==> config.mk <==
export PLATFORM = ihp-sg13g2
export DESIGN_NAME = mkds_second_half
export DESIGN_NICKNAME = d
export VERILOG_FILES = /design/src/rtl/mkds_second_half.sv
export SDC_FILE = /design/constraint.sdc
export NUM_CORES = 1
export LEC_CHECK = 0
export BUFFER_PORTS_ARGS = -buffer_cell sg13g2_buf_2
export CORE_MARGIN = 20
export CORE_UTILIZATION = 35
export CTS_CLUSTER_SIZE = 6
export DETAILED_ROUTE_END_ITERATION = 7
export SLEW_MARGIN = 20
export SYNTH_ARGS = -nofsm -noshare
export SYNTH_HDL_FRONTEND = slang
export SYNTH_SLANG_ARGS = --single-unit
==> constraint.sdc <==
create_clock -name CLK -period 1.5 [get_ports CLK]
set_clock_uncertainty 0.05 [all_clocks]
set_input_delay 0.3 -clock CLK [delete_from_list [all_inputs] [get_ports CLK]]
set_output_delay 0.3 -clock CLK [all_outputs]
set_load 0.01 [all_outputs]
==> src/rtl/mkds_second_half.sv <==
// MKDS strobe decoder, downstream half: 16x8 register bank with a single/burst read-back port.
// Optional feature macro: MKDS_ONEHOT_CHECK_EN (multi-hot strobe detection with sticky err).
module mkds_second_half #(
  parameter int DATA_W = 8,
  parameter int NREG   = 16,
  parameter int PTR_W  = 4
) (
  input  logic              CLK,
  input  logic              CLR,
  input  logic [15:0]       data_in,
  input  logic [NREG-1:0]   strob_in_reg,
  input  logic [3:0]        strob_in_dir,
  input  logic              rd_ready,
  output logic [DATA_W-1:0] data_out,
  output logic              data_valid,
  output logic              busy,
  output logic              err
);

  typedef enum logic [1:0] {
    IDLE,
    SINGLE,
    BURST
  } state_t;

  state_t            state_q;
  logic [DATA_W-1:0] bank_q [NREG];
  logic [PTR_W-1:0]  ptr_q;
  logic [PTR_W-1:0]  count_q;
  logic [NREG-1:0]   regPrev_q;
  logic [3:0]        dirPrev_q;
  logic [DATA_W-1:0] dataOut_q;
  logic              dataValid_q;
  logic              err_q;

  logic [NREG-1:0]   regRise;
  logic [3:0]        dirRise;
  logic              writeEn;
  logic [PTR_W-1:0]  writeIdx;
  logic [PTR_W-1:0]  ptr_d;
  logic [PTR_W-1:0]  count_d;
  logic              unusedBits;

  assign regRise = strob_in_reg & ~regPrev_q;
  assign dirRise = strob_in_dir & ~dirPrev_q;
  assign ptr_d   = ptr_q + PTR_W'(1);
  assign count_d = count_q + PTR_W'(1);
  assign unusedBits = ^data_in[15:DATA_W];

`ifdef MKDS_ONEHOT_CHECK_EN
  logic regMulti;
  logic dirMulti;
  // x & (x-1) is nonzero exactly when more than one bit is set
  assign regMulti = |(regRise & (regRise - NREG'(1)));
  assign dirMulti = |(dirRise & (dirRise - 4'd1));
`endif

  // Lowest rising register strobe selects the bank entry to write
  always_comb begin
    writeEn  = |regRise;
    writeIdx = '0;
    for (int i = NREG - 1; i >= 0; i--) begin
      if (regRise[i]) writeIdx = PTR_W'(i);
    end
`ifdef MKDS_ONEHOT_CHECK_EN
    if (regMulti) writeEn = 1'b0;
`endif
  end

  always_ff @(posedge CLK) begin
    if (CLR) begin
      state_q     <= IDLE;
      ptr_q       <= '0;
      count_q     <= '0;
      regPrev_q   <= '0;
      dirPrev_q   <= '0;
      dataOut_q   <= '0;
      dataValid_q <= 1'b0;
      err_q       <= 1'b0;
      for (int i = 0; i < NREG; i++) bank_q[i] <= '0;
    end else begin
      regPrev_q <= strob_in_reg;
      dirPrev_q <= strob_in_dir;
      if (dirRise[3]) begin
        // Clear outranks everything, including a same-cycle register write
        state_q     <= IDLE;
        ptr_q       <= '0;
        count_q     <= '0;
        dataOut_q   <= '0;
        dataValid_q <= 1'b0;
        err_q       <= 1'b0;
        for (int i = 0; i < NREG; i++) bank_q[i] <= '0;
      end else begin
        if (writeEn) bank_q[writeIdx] <= data_in[DATA_W-1:0];
`ifdef MKDS_ONEHOT_CHECK_EN
        if (regMulti || dirMulti) err_q <= 1'b1;
`endif
        case (state_q)
          IDLE: begin
            if (dirRise[0]) begin
              ptr_q <= data_in[PTR_W-1:0];
            end else if (dirRise[1]) begin
              dataOut_q   <= bank_q[ptr_q];
              dataValid_q <= 1'b1;
              state_q     <= SINGLE;
            end else if (dirRise[2]) begin
              dataOut_q   <= bank_q[ptr_q];
              dataValid_q <= 1'b1;
              count_q     <= '0;
              state_q     <= BURST;
            end
          end
          SINGLE: begin
            if (rd_ready) begin
              dataValid_q <= 1'b0;
              state_q     <= IDLE;
            end
          end
          BURST: begin
            // Pointer walks a full lap, so it lands back on its start value
            if (rd_ready) begin
              ptr_q   <= ptr_d;
              count_q <= count_d;
              if (count_q == PTR_W'(NREG - 1)) begin
                dataValid_q <= 1'b0;
                state_q     <= IDLE;
              end else begin
                dataOut_q <= bank_q[ptr_d];
              end
            end
          end
          default: state_q <= IDLE;
        endcase
      end
    end
  end

  assign data_out   = dataOut_q;
  assign data_valid = dataValid_q;
  assign busy       = (state_q != IDLE);
`ifdef MKDS_ONEHOT_CHECK_EN
  assign err = err_q;
`else
  assign err = 1'b0;
`endif

endmodule

# Word level (Yosys, flattened, before mapping)
# Memory sizes are Yosys's and may differ from the RTL's. A register that Yosys moved wholly into a read port is not among the register bits.
# Index checks and enable logic that the tools add are counted.
[word_totals]
inputBits = 39
mem_count = 1
output_inout_bits = 11
word_cells = 128
ram_bits = 128
reg_bits = 39
[mem_list]
columns = ["memory", "depth", "word_bits", "read_ports", "rd_clocked_by_memory_dff", "write_ports", "line_no", "text"]
rows = [
  ["bank_q", 16, 8, 2, 1, 16, "27", "logic [DATA_W-1:0] bank_q [NREG];"],
]
[op_classes]
addsub = 2
n_eq_ne = 12
reduce_logical = 12
bitwise_logic = 20
mux = 74
[op_table]
columns = ["op", "n"]
rows = [
  ["$mux 8", 22],
  ["$mux 4", 25],
  ["$and 16x16->16", 1],
  ["$mux 1", 16],
  ["$ne 2x2->1 const B", 8],
  ["$not 16->16", 1],
  ["$or 1x1->1", 16],
  ["$pmux 4 s2", 2],
  ["$pmux 8 s2", 1],
  ["$reduce_or 16->1", 1],
  ["$reduce_and 5->1", 3],
  ["$mux 2", 6],
  ["$add 4x1->4 const B", 2],
  ["$reduce_or 8->1", 1],
  ["$pmux 2 s3", 1],
  ["$reduce_and 6->1", 1],
  ["$and 4x4->4", 1],
  ["$eq 4x4->1 const B", 1],
  ["$not 4->4", 1],
  ["$reduce_bool 2->1", 2],
  ["$ne 3x3->1 const B", 1],
  ["$pmux 1 s3", 1],
  ["$reduce_and 3->1", 1],
  ["$reduce_bool 3->1", 1],
  ["other kinds (4)", 4],
]

# Logic depth before layout (Yosys ltp)
# Gate-level depths: netlist (run 1).
[logic_depth]
depth_word = 19
mapped_depth = 9
depth_no_buf = 7

# Least setup slack after synthesis (run 1)
# OpenSTA, ideal clock, no wires.
[synth_timing]
kind = "in2reg"
from = "in strob_in_reg[7]"
to = "mem bank_q[11][0]"
cell_stages = 9
t_required_ns = 1.328
n_path_buf = 2
slack_ns = -0.023
arrival_ns = 1.351
setup_time_ns = 0.122
cell_sequence = "nor2b_2 or4_1 a21o_1 a21o_1 o21ai_1 buf_2 a21o_1 buf_2 mux2_1"
[synth_lines]
columns = ["element", "line_no", "text"]
rows = [
  ["from (decl)", "11", "input logic [NREG-1:0] strob_in_reg,"],
  ["to (decl)", "27", ""],
]

# Final worst setup path (run 1)
[layout_timing]
from = "reg ptr_q[1]"
to = "reg dataOut_q[0] (netlist: data_out[0])"
[layout_between]
elab_chain_cells = 5
[layout_lines]
columns = ["element", "line_no", "text"]
rows = [
  ["from (decl)", "28", "logic [PTR_W-1:0] ptr_q;"],
  ["from (signal assigned)", "101", "ptr_q <= data_in[PTR_W-1:0];"],
  ["from (signal assigned)", "122", "ptr_q <= ptr_d;"],
  ["$add 4x1->4", "46", "assign ptr_d = ptr_q + PTR_W'(1);"],
  ["$mem_v2 16x8", "n/a", ""],
  ["$mux 8", "124", "if (count_q == PTR_W'(NREG - 1)) begin"],
  ["$mux 8", "121", "if (rd_ready) begin"],
  ["$pmux 8 s2", "98", "case (state_q)"],
  ["to (signal assigned)", "103", "dataOut_q <= bank_q[ptr_q];"],
  ["to (signal assigned)", "107", "dataOut_q <= bank_q[ptr_q];"],
  ["to (signal assigned)", "128", "dataOut_q <= bank_q[ptr_d];"],
  ["to (decl)", "32", "logic [DATA_W-1:0] dataOut_q;"],
]
# Every way passes these cells. The select of a mux whose other input is x is not followed.
# A chain may end at the register's enable or synchronous reset.

==> results.ini, run 1 <==
[power_and_ir_drop]
power_leakage_nw = 1820
share_comb_of_total_power_pct = 7.3
p_seq_share_pct = 53.0
p_int_mw = 9.88
powerDensity_nw_per_um2 = 540
ir_drop_mv = 6.46
p_clk_share_pct = 39.7
power.total_mw = 11.9
p_sw_share_pct = 17.0
power.switching_mw = 2.02

[die]
die_x_um = 265
core_um2 = 49300
io_pins = 50
initial_core_util_pct = 36.0
rows = 58
die-area_um2 = 70200
chipHeight_um = 265
nWellTaps = 0

[route]
ant_nets = 0
firstDrtPassIters = 4
routedWlPerCell_um = 28.3
routed_via_density = 5.74
drt_iter0_drc = 286
metal3WireLength_mm = 16.2
wl_mm = 36.0
vias = 7299
route.metal4.wl_um = 769
metal2_length_mm = 19.0
drc_errors = 0

[sta]
period_share_pct = 96.1
min_period_ps = 1440
max-slew-margin-rel_pct = 87.2
drv_fanout = 1
hold_violations = 0
max_freq_ghz = 0.693
rsz0062_at_grt = true
setup_violations = 0
tightest_slew_ps = 322
setup_tns_ps = 0
final_max_slew_viol_count = 0

[clock_network]
cts_buffers = 49
cts_tree = built
root_buffer = buf_8
clk_latency_ps = 380
hold_buffers = 0
htreeDepth = 5
clock_path_buffers = 3
path_clk_slew_ps = 30
clock_sinks = 171

[yosys]
synth_area_um2 = 17700
synthCells = 914
synth_cell_types = 36
yosys_warnings = 1
syn_avg_cell_area_um2 = 19.4
synth_sequential_area_ratio_pct = 47.3
synth_seq_cells = 171

[worst_setup_path]
critPathMaxFanout = 8
critical_path_depth = 8
cp_slowest_cell = mux4_1
cp-end-kind = register
r2r_cells = 8
path_class = register to register
rrSetupSlack_ps = 60
crit_buf_inv = 3
crit_required_ps = 1710
worstSetupEndpoint = data_out[0]
critPathLaunchType = register
arrival_ps = 1650
r2r_start = ptr_q[1]
crit_chain = buf_4, buf_1, mux4_1, mux2_1, nor2_1, nor4_1, buf_2, a21o_1
regToRegEndpoint = data_out[0]
slowest_delay_ps = 250
startpoint = ptr_q[1]
cpLargestDelayFamily = buffers and inverters

[final_layout]
nets = 1302
n_antenna_cell = 0
area_growth_pct = 24.4
drive_gt1_share_pct = 14.7
final_design_area_no_fill_um2 = 22000
final_cells = 1272

[hold_path]
hold_path_class = input port to register
hp-start = strob_in_reg[13]

[run]
maxCapViolations = 0

[status]
run_status = finished, violations left
violations = max-fanout violations

[global_routing]
grtUsageTotal_pct = 6.86
antenna_found_initial = 0
grt_overflow_total = 0
grt_pass1_vias = 7630
grt_max_degree = 17
grt_pass1_wl_mm = 55.0

[placement]
dp.cells = 1205
gp_congestion = 0.489
post_dp_cell_area_um2 = 20300
io_buffers = 40
place_hpwl_mm = 26.5

## area by class of cell
class                           instances  area, um2
Tie cell                              172       1250
Timing Repair Buffer                  212       2100
Clock buffer                           49       1500
Fill cell                            2913      27200
Clock inverter                         11       59.9
Inverter                               17       94.3
Sequential cell                       171       8380
Multi-Input combinational cell        640       8650
## how the worst min path moves through the flow
| stage | end | slack (ps) | depth (start not counted) |
|---|---|---|---|
| after floorplan | bank_q[7][0] | 230 | 2 |
| after CTS | regPrev_q[13] | 9 | 2 |
| final | regPrev_q[13] | 30 | 2 |
| after global routing | regPrev_q[9] | 2 | 2 |
| after global placement | data_out[2] | 250 | 2 |
| after detailed placement | data_out[2] | 250 | 2 |
## cell usage after synthesis
master / instances / share of area, %
dfrbpq_1: 171 / 47
nand2_1: 108 / 4.4
and2_1: 98 / 5.0
mux2_1: 97 / 9.9
mux4_1: 65 / 14
buf_1: 59 / 2.4
a21oi_1: 47 / 2.4
o21ai_1: 43 / 2.2
nor2_1: 33 / 1.4
nand2b_1: 29 / 1.5
nor2b_1: 28 / 1.4
buf_2: 20 / 1.0
inv_1: 17 / 0.52
a21o_1: 12 / 0.86
nor3_1: 12 / 0.61
a22oi_1: 11 / 0.67
nand3_1: 11 / 0.56
nor2b_2: 6 / 0.43
nor4_1: 6 / 0.37
or2_1: 6 / 0.31
nand3b_1: 5 / 0.36
nand4_1: 5 / 0.31
buf_4: 4 / 0.33
nand2_2: 3 / 0.18
nor4_2: 3 / 0.37
a221oi_1: 2 / 0.16
nor2_2: 2 / 0.12
nor3_2: 2 / 0.18
xor2_1: 2 / 0.16
a21oi_2: 1 / 0.082
and3_1: 1 / 0.072
buf_8: 1 / 0.13
or3_1: 1 / 0.072
or4_1: 1 / 0.082
tiehi: 1 / 0.041
tielo: 1 / 0.041
## stage by stage
stage	hold slack (ps)	worst slack, ps	util (%)
final	32.3	57.9	44.8
after global routing	1.83	-46.2	44.8
after CTS	8.63	12.0	44.5
after detailed placement	246	-153	41.2
after global placement	246	-150	41.2
after floorplan	232	7.15	-
## layer usage
metal | up-vias | share of wire [%] | track usage [%]
Metal1 | 3931 | - | -
Metal2 | 3262 | 53 | 16.3
Metal3 | 104 | 45 | 11.4
Metal4 | 2 | 2.1 | 0.309
Metal5 | - | 0 | 0
## power by group through the flow
stage	combinational (mW)	clock, mW	sequential (mW)
after floorplan	0.574	0	6.35
after global placement	0.821	0	6.36
after detailed placement	0.832	0	6.36
after CTS	0.838	4.77	6.31
after global routing	0.936	4.98	6.32
final	0.864	4.73	6.31
## sequential cells by signal (all words and copies together) (netlist names), named ones only
name        count
ptr_q           4
dirPrev_q       4
data_valid      1
state_q         2
regPrev_q      16
bank_q        128
count_q         4
data_out        8
## kinds of logic (layout without fill, tap and decap cells)
group,after synthesis,in the layout,share of synthesized area [%]
buf+inv,101,289,4.42
compound gates,116,116,6.39
other cells,2,172,0.0819
flops,171,171,47.3
xor+xnor,2,2,0.164
simple gates,360,360,17.7
mux,162,162,23.9
## layout by cell type (no fill, tap or decap), types with 11 or more instances in the layout
cell type,n
mux2_1,97
buf_1,114
buf_2,67
and2_1,98
mux4_1,65
nor2b_1,26
buf_16,16
nand3_1,11
tiehi,171
o21ai_1,43
buf_8,57
nand2_1,105
a22oi_1,11
dfrbpq_1,168
nand2b_1,29
a21oi_1,46
nor2_1,28
a21o_1,12
inv_1,27
## repair_timing
action                     CTS  global route
pin swaps                    0             8
setup endpoints to repair    5            68
resized for setup            5            25
setup buffers                1             6
Note: power is estimated with default switching activity, not from simulation.
==> run 2, diff against run 1 <==
- clock period: 1.5 -> 1.41 ns (I/O delays scaled with it)
==> run 2 against run 1 <==
The flow still finishes with violations (max-fanout violations). Register-to-register slack got worse by 50 ps. Maximum frequency increased by 3.2%. Setup slack got worse by 46 ps. Global-route usage increased by 0.084 points. First-iteration DRC count increased by 13%. Critical endpoint is now bank_q[14][5].
==> results.ini, run 2 (same netlist as run 1, synthesis figures left out) <==
[status]
run_status = finished, violations left
violations = max-fanout violations

[route]
metal2_length_mm = 18.5  ; -2.9%
routed_via_density = 5.80  ; +1.0%
route.metal4.wl_mm = 1.05  ; +37%
drt_iter0_drc = 322  ; +13%
ant_nets = 0  ; unchanged
metal3WireLength_mm = 16.8  ; +3.7%
highest_layer = Metal5
firstDrtPassIters = 4  ; unchanged
wl_mm = 36.4  ; +1.1%
drc_errors = 0  ; unchanged
vias = 7546  ; +3.4%
routedWlPerCell_um = 27.9  ; -1.2%

[clock_network]
cts_tree = built
root_buffer = buf_8
clk_latency_ps = 370  ; about the same
cts_buffers = 49  ; unchanged
clock_sinks = 171  ; unchanged
htreeDepth = 5  ; unchanged
clock_path_buffers = 3  ; unchanged
path_clk_slew_ps = 30  ; about the same

[global_routing]
grtUsageTotal_pct = 6.94  ; +0.084 points
grt_overflow_total = 0  ; unchanged
antenna_found_initial = 0  ; unchanged
grt_max_degree = 17  ; unchanged
grt_pass1_wl_mm = 56.1  ; +2.0%
grt_pass1_vias = 7931  ; +3.9%

[final_layout]
layout_commonest_cell = tiehi
drive_gt1_share_pct = 16.1  ; +1.4 points
nets = 1332  ; +2.3%
regMostFlops = bank_q
area_growth_pct = 27.4
n_antenna_cell = 0  ; unchanged
final_cells = 1302  ; +2.4%
final_design_area_no_fill_um2 = 22600  ; +2.4%
largest_register_ffs = 128  ; unchanged
final_cell_mix = tiehi (171), dfrbpq_1 (168), buf_1 (126)
utilization_pct = 45.8  ; +1.1 points

[die]
die-area_um2 = 70200  ; unchanged
die_x_um = 265  ; unchanged
nWellTaps = 0  ; unchanged
initial_core_util_pct = 36.0  ; unchanged
chipHeight_um = 265  ; unchanged
io_pins = 50  ; unchanged
core_um2 = 49300  ; unchanged
rows = 58  ; unchanged

[power_and_ir_drop]
power_leakage_nw = 1800  ; -1.2%
power.switching_mw = 2.15  ; +6.5%
p_sw_share_pct = 16.9  ; -0.036 points
p_seq_share_pct = 52.8  ; -0.2 points
p_clk_share_pct = 39.5  ; -0.2 points
p_int_mw = 10.6  ; +6.8%
ir_drop_mv = 10.4  ; +61%
powerDensity_nw_per_um2 = 563  ; +4.2%
share_comb_of_total_power_pct = 7.6  ; +0.3 points

[hold_path]
holdPathEnd = regPrev_q[10]
holdPathStages = 2  ; unchanged
hp-start = strob_in_reg[10]
hold_path_class = input port to register

[worst_setup_path]
crit_required_ps = 1610  ; -100 ps
arrival_ps = 1600  ; -50 ps
r2r_cells = 10  ; +2
r2r_start = regPrev_q[6]
rrSetupSlack_ps = 10  ; -50 ps
startpoint = regPrev_q[6]
regToRegEndpoint = bank_q[14][5]
cp-end-kind = register
critPathMaxFanout = 8  ; unchanged
critPathLaunchType = register
path_class = register to register

[sta]
rsz0062_at_grt = true
final_max_slew_viol_count = 0  ; unchanged
max-slew-margin-rel_pct = 86.7  ; -0.47 points
setup_violations = 0  ; unchanged
max_freq_ghz = 0.715  ; +3.2%
hold_violations = 0  ; unchanged
fin_hold_ws_ps = 21.0  ; -11.3 ps
drv_fanout = 1  ; unchanged
tightest_slew_ps = 333  ; +11.8 ps
min_period_ps = 1400  ; -44.2 ps
period_share_pct = 99.1  ; +3.0 points
final.setup.worst_slack_ps = 12.0  ; -45.8 ps

[placement]
post-place-ws_ps = -251  ; -98.0 ps
io_buffers = 40  ; unchanged
dp.cells = 1220  ; +1.2%
gp_congestion = 0.491  ; +0.33%
post_dp_cell_area_um2 = 20400  ; +0.81%
place_hpwl_mm = 27.2  ; +2.8%

[run]
maxCapViolations = 0  ; unchanged

==> run 2: cell count changes in the layout (fill, tap and decap cells not counted), moves of 2 or more <==
cell,change
nand2b_2,+4
nor2_2,+2
buf_4,-2
nand2_1,-2
buf_2,+2
nand2b_1,-4
nor4_1,-2
nor2_1,-2
nand2_2,+2
dlygate4sd3_1,+6
nor4_2,+2
buf_1,+12
buf_8,+11
==> run 2: what timing repair did <==
action,in CTS,in global routing
setup buffers,2,15
hold endpoints to repair,3,3
hold buffers,3,3
endpoints found under the setup margin,38,104
gates resized for setup,8,44
pin swaps,3,19
==> run 2: cell type report <==
type | instances | area (um2)
clock buffer | 49 | 1500
clock inverter | 11 | 59.9
timing repair buffer | 242 | 2580
fill | 2887 | 26700
sequential | 171 | 8380
multi-input combinational | 640 | 8710
tie | 172 | 1250
inverter | 17 | 94.3
==> run 2: power by group through the flow <==
stage / clock (mW) / combinational [mW] / sequential (mW)
floorplan: 0 / 0.612 / 6.75
global placement: 0 / 0.887 / 6.77
detailed placement: 0 / 0.896 / 6.77
CTS: 5.07 / 0.909 / 6.71
global route: 5.29 / 1.05 / 6.72
finish: 5.02 / 0.968 / 6.71
==> run 2: critical path: stages, from the launching register on <==
cell	delay (ps)
dfrbpq_1	170
nor2b_2	70
buf_1	90
nor2b_1	140
nor4_1	70
o21ai_1	70
nand2_2	110
buf_4	100
nor3_2	110
buf_8	120
mux2_1	160
==> run 2: per-layer routing <==
metal	track usage [%]	vias to the layer above
Metal5	0.0495	-
Metal4	0.0990	4
Metal3	11.7	120
Metal2	16.4	3435
Metal1	-	3987
==> run 2: worst max path at each step <==
stage                         end  slack (ps)
finish              bank_q[14][5]          10
global route        bank_q[14][1]        -110
CTS                  bank_q[8][4]          -4
detailed placement  bank_q[12][3]        -250
global placement      data_out[4]        -230
floorplan           bank_q[11][0]         -60
==> run 2: through the flow <==
stage	TNS (ps)	total power [mW]
floorplan	-823	7.36
global placement	-17900	7.65
detailed placement	-19110	7.66
CTS	-6.22	12.7
global route	-5320	13.1
finish	0	12.7
==> run 3, diff against run 2 <==
- CORE_MARGIN: 20 -> 22
==> run 3 against run 2 <==
The flow finishes with violations (max-fanout violations, negative setup slack). Non-clock buffer count rose by 8. First-iteration DRC count fell by 0.31%. Cell count rose by 0.61%. Sequential power barely moved. Highest routed layer is now Metal4.
==> results.ini, run 3 (same netlist as run 1, synthesis figures left out) <==
[route]
ant_nets = 0  ; unchanged
drt_iter0_drc = 321  ; -0.31%
routedWlPerCell_um = 28.0  ; +0.20%
firstDrtPassIters = 5  ; +1
routed_via_density = 5.80  ; +0.11%
drc_errors = 0  ; unchanged
wl_mm = 36.7  ; +0.81%
vias = 7601  ; +0.73%

[power_and_ir_drop]
powerDensity_nw_per_um2 = 559  ; -0.60%
power.total_mw = 12.7  ; +0.22%
power_leakage_nw = 1850  ; +2.8%
ir_drop_mv = 15.5  ; +49%

[clock_network]
cts_tree = built
clock_sinks = 171  ; unchanged
clock_path_buffers = 3  ; unchanged
htreeDepth = 5  ; unchanged
path_clk_slew_ps = 30  ; about the same
cts_buffers = 49  ; unchanged
root_buffer = buf_8
clk_latency_ps = 380  ; about the same

[worst_setup_path]
crit_buf_inv = 1  ; -2
path_class = register to register
slowest_delay_ps = 190  ; +20 ps
cp-end-kind = register
rrSetupSlack_ps = -40  ; -50 ps
critPathMaxFanout = 8  ; unchanged
critPathLaunchType = register
cp_slowest_cell = nand4_1
arrival_ps = 1650  ; +50 ps
crit_required_ps = 1610  ; about the same
crit_chain = nor2b_2, nor4_2, nand4_1, nand3b_1, nand2b_2, nor2_2, buf_8, mux2_1
cpLargestDelayFamily = simple AND/OR/NAND/NOR gates

[sta]
final.setup.worst_slack_ps = -42.6  ; -54.6 ps
hold_violations = 0  ; unchanged
max-slew-margin-rel_pct = 88.7  ; +1.9 points
tightest_slew_ps = 285  ; -48.8 ps
setup_violations = 59  ; +59
final_max_slew_viol_count = 0  ; unchanged
rsz0062_at_grt = true
period_share_pct = 103  ; +3.9 points
max_freq_ghz = 0.688  ; -3.8%
drv_fanout = 1  ; unchanged
min_period_ps = 1450  ; +54.6 ps

[final_layout]
regMostFlops = bank_q
n_antenna_cell = 0  ; unchanged
area_growth_pct = 28.5
nets = 1340  ; +0.60%
nFillCells = 2914  ; +0.94%
drive_gt1_share_pct = 16.7  ; +0.59 points
layout_commonest_cell = tiehi
largest_register_ffs = 128  ; unchanged
final_cell_mix = tiehi (171), dfrbpq_1 (169), buf_1 (124)
final_design_area_no_fill_um2 = 22800  ; +0.82%
utilization_pct = 45.4  ; -0.41 points

[hold_path]
hold_path_class = input port to register

[global_routing]
antenna_found_initial = 0  ; unchanged
grt_pass1_vias = 7820  ; -1.4%
grt_overflow_total = 0  ; unchanged
grt_pass1_wl_mm = 56.1  ; about the same
grt_max_degree = 17  ; unchanged
grtUsageTotal_pct = 6.73  ; -0.22 points

[placement]
place_hpwl_mm = 27.5  ; +1.2%
io_buffers = 40  ; unchanged
post-place-ws_ps = -228  ; +22.8 ps
post_dp_cell_area_um2 = 20500  ; +0.40%
gp_congestion = 0.500  ; +1.9%

[status]
violations = max-fanout violations, negative setup slack
run_status = finished, violations left

[die]
nWellTaps = 0  ; unchanged
rows = 59  ; +1.7%
core_um2 = 50100  ; +1.7%
chipHeight_um = 269  ; +1.5%
initial_core_util_pct = 35.4  ; -0.61 points
die-area_um2 = 72400  ; +3.0%
io_pins = 50  ; unchanged
die_x_um = 269  ; +1.5%

[run]
maxCapViolations = 0  ; unchanged

-- run 3: through the flow --
step | std cells | TNS (ps) | hold WS [ps]
detailed placement | 1221 | -21410 | 244
global placement | 1221 | -19610 | 233
CTS | 1296 | -437 | 1.83
finish | 1310 | -1160 | 31.7
global route | 1310 | -9620 | 3.51
floorplan | 1084 | -823 | 232
-- run 3: final timing paths --
path                        start            end  cells past startpoint
setup reg to reg     regPrev_q[7]  bank_q[13][4]                      8
hold / removal    strob_in_dir[2]   dirPrev_q[2]                      2
hold reg to reg       data_out[2]    data_out[2]                      2
setup / recovery     regPrev_q[7]  bank_q[13][4]                      8
-- run 3: per-layer routing --
metal	track usage, %	routed length (um)	up-vias
Metal5	0	0	-
Metal4	0	1020	0
Metal3	10.8	16100	170
Metal2	16.7	19500	3420
Metal1	-	-	4011
-- run 3: repair_timing --
item,in CTS,in global routing
gates resized for setup,14,49
hold buffers,11,2
pin swaps,5,18
endpoints found under the hold margin,11,2
setup buffers,4,15
setup endpoints to repair,79,114
-- run 3: where the power goes --
part           total (mW)  switching [mW]  internal (mW)
sequential           6.71          0.0388           6.67
combinational       0.985           0.485          0.500
clock                5.03            1.64           3.39
total                12.7            2.17           10.6
-- run 3: area by class of cell --
type | instances | area, um2 | share of cell area [%]
clock inverters | 11 | 59.9 | 0.263
repair buffers | 250 | 2740 | 12.0
flip-flops and latches | 171 | 8380 | 36.8
multi-input cells | 640 | 8740 | 38.4
tie cells | 172 | 1250 | 5.48
inverters | 17 | 92.5 | 0.407
clock buffers | 49 | 1500 | 6.61
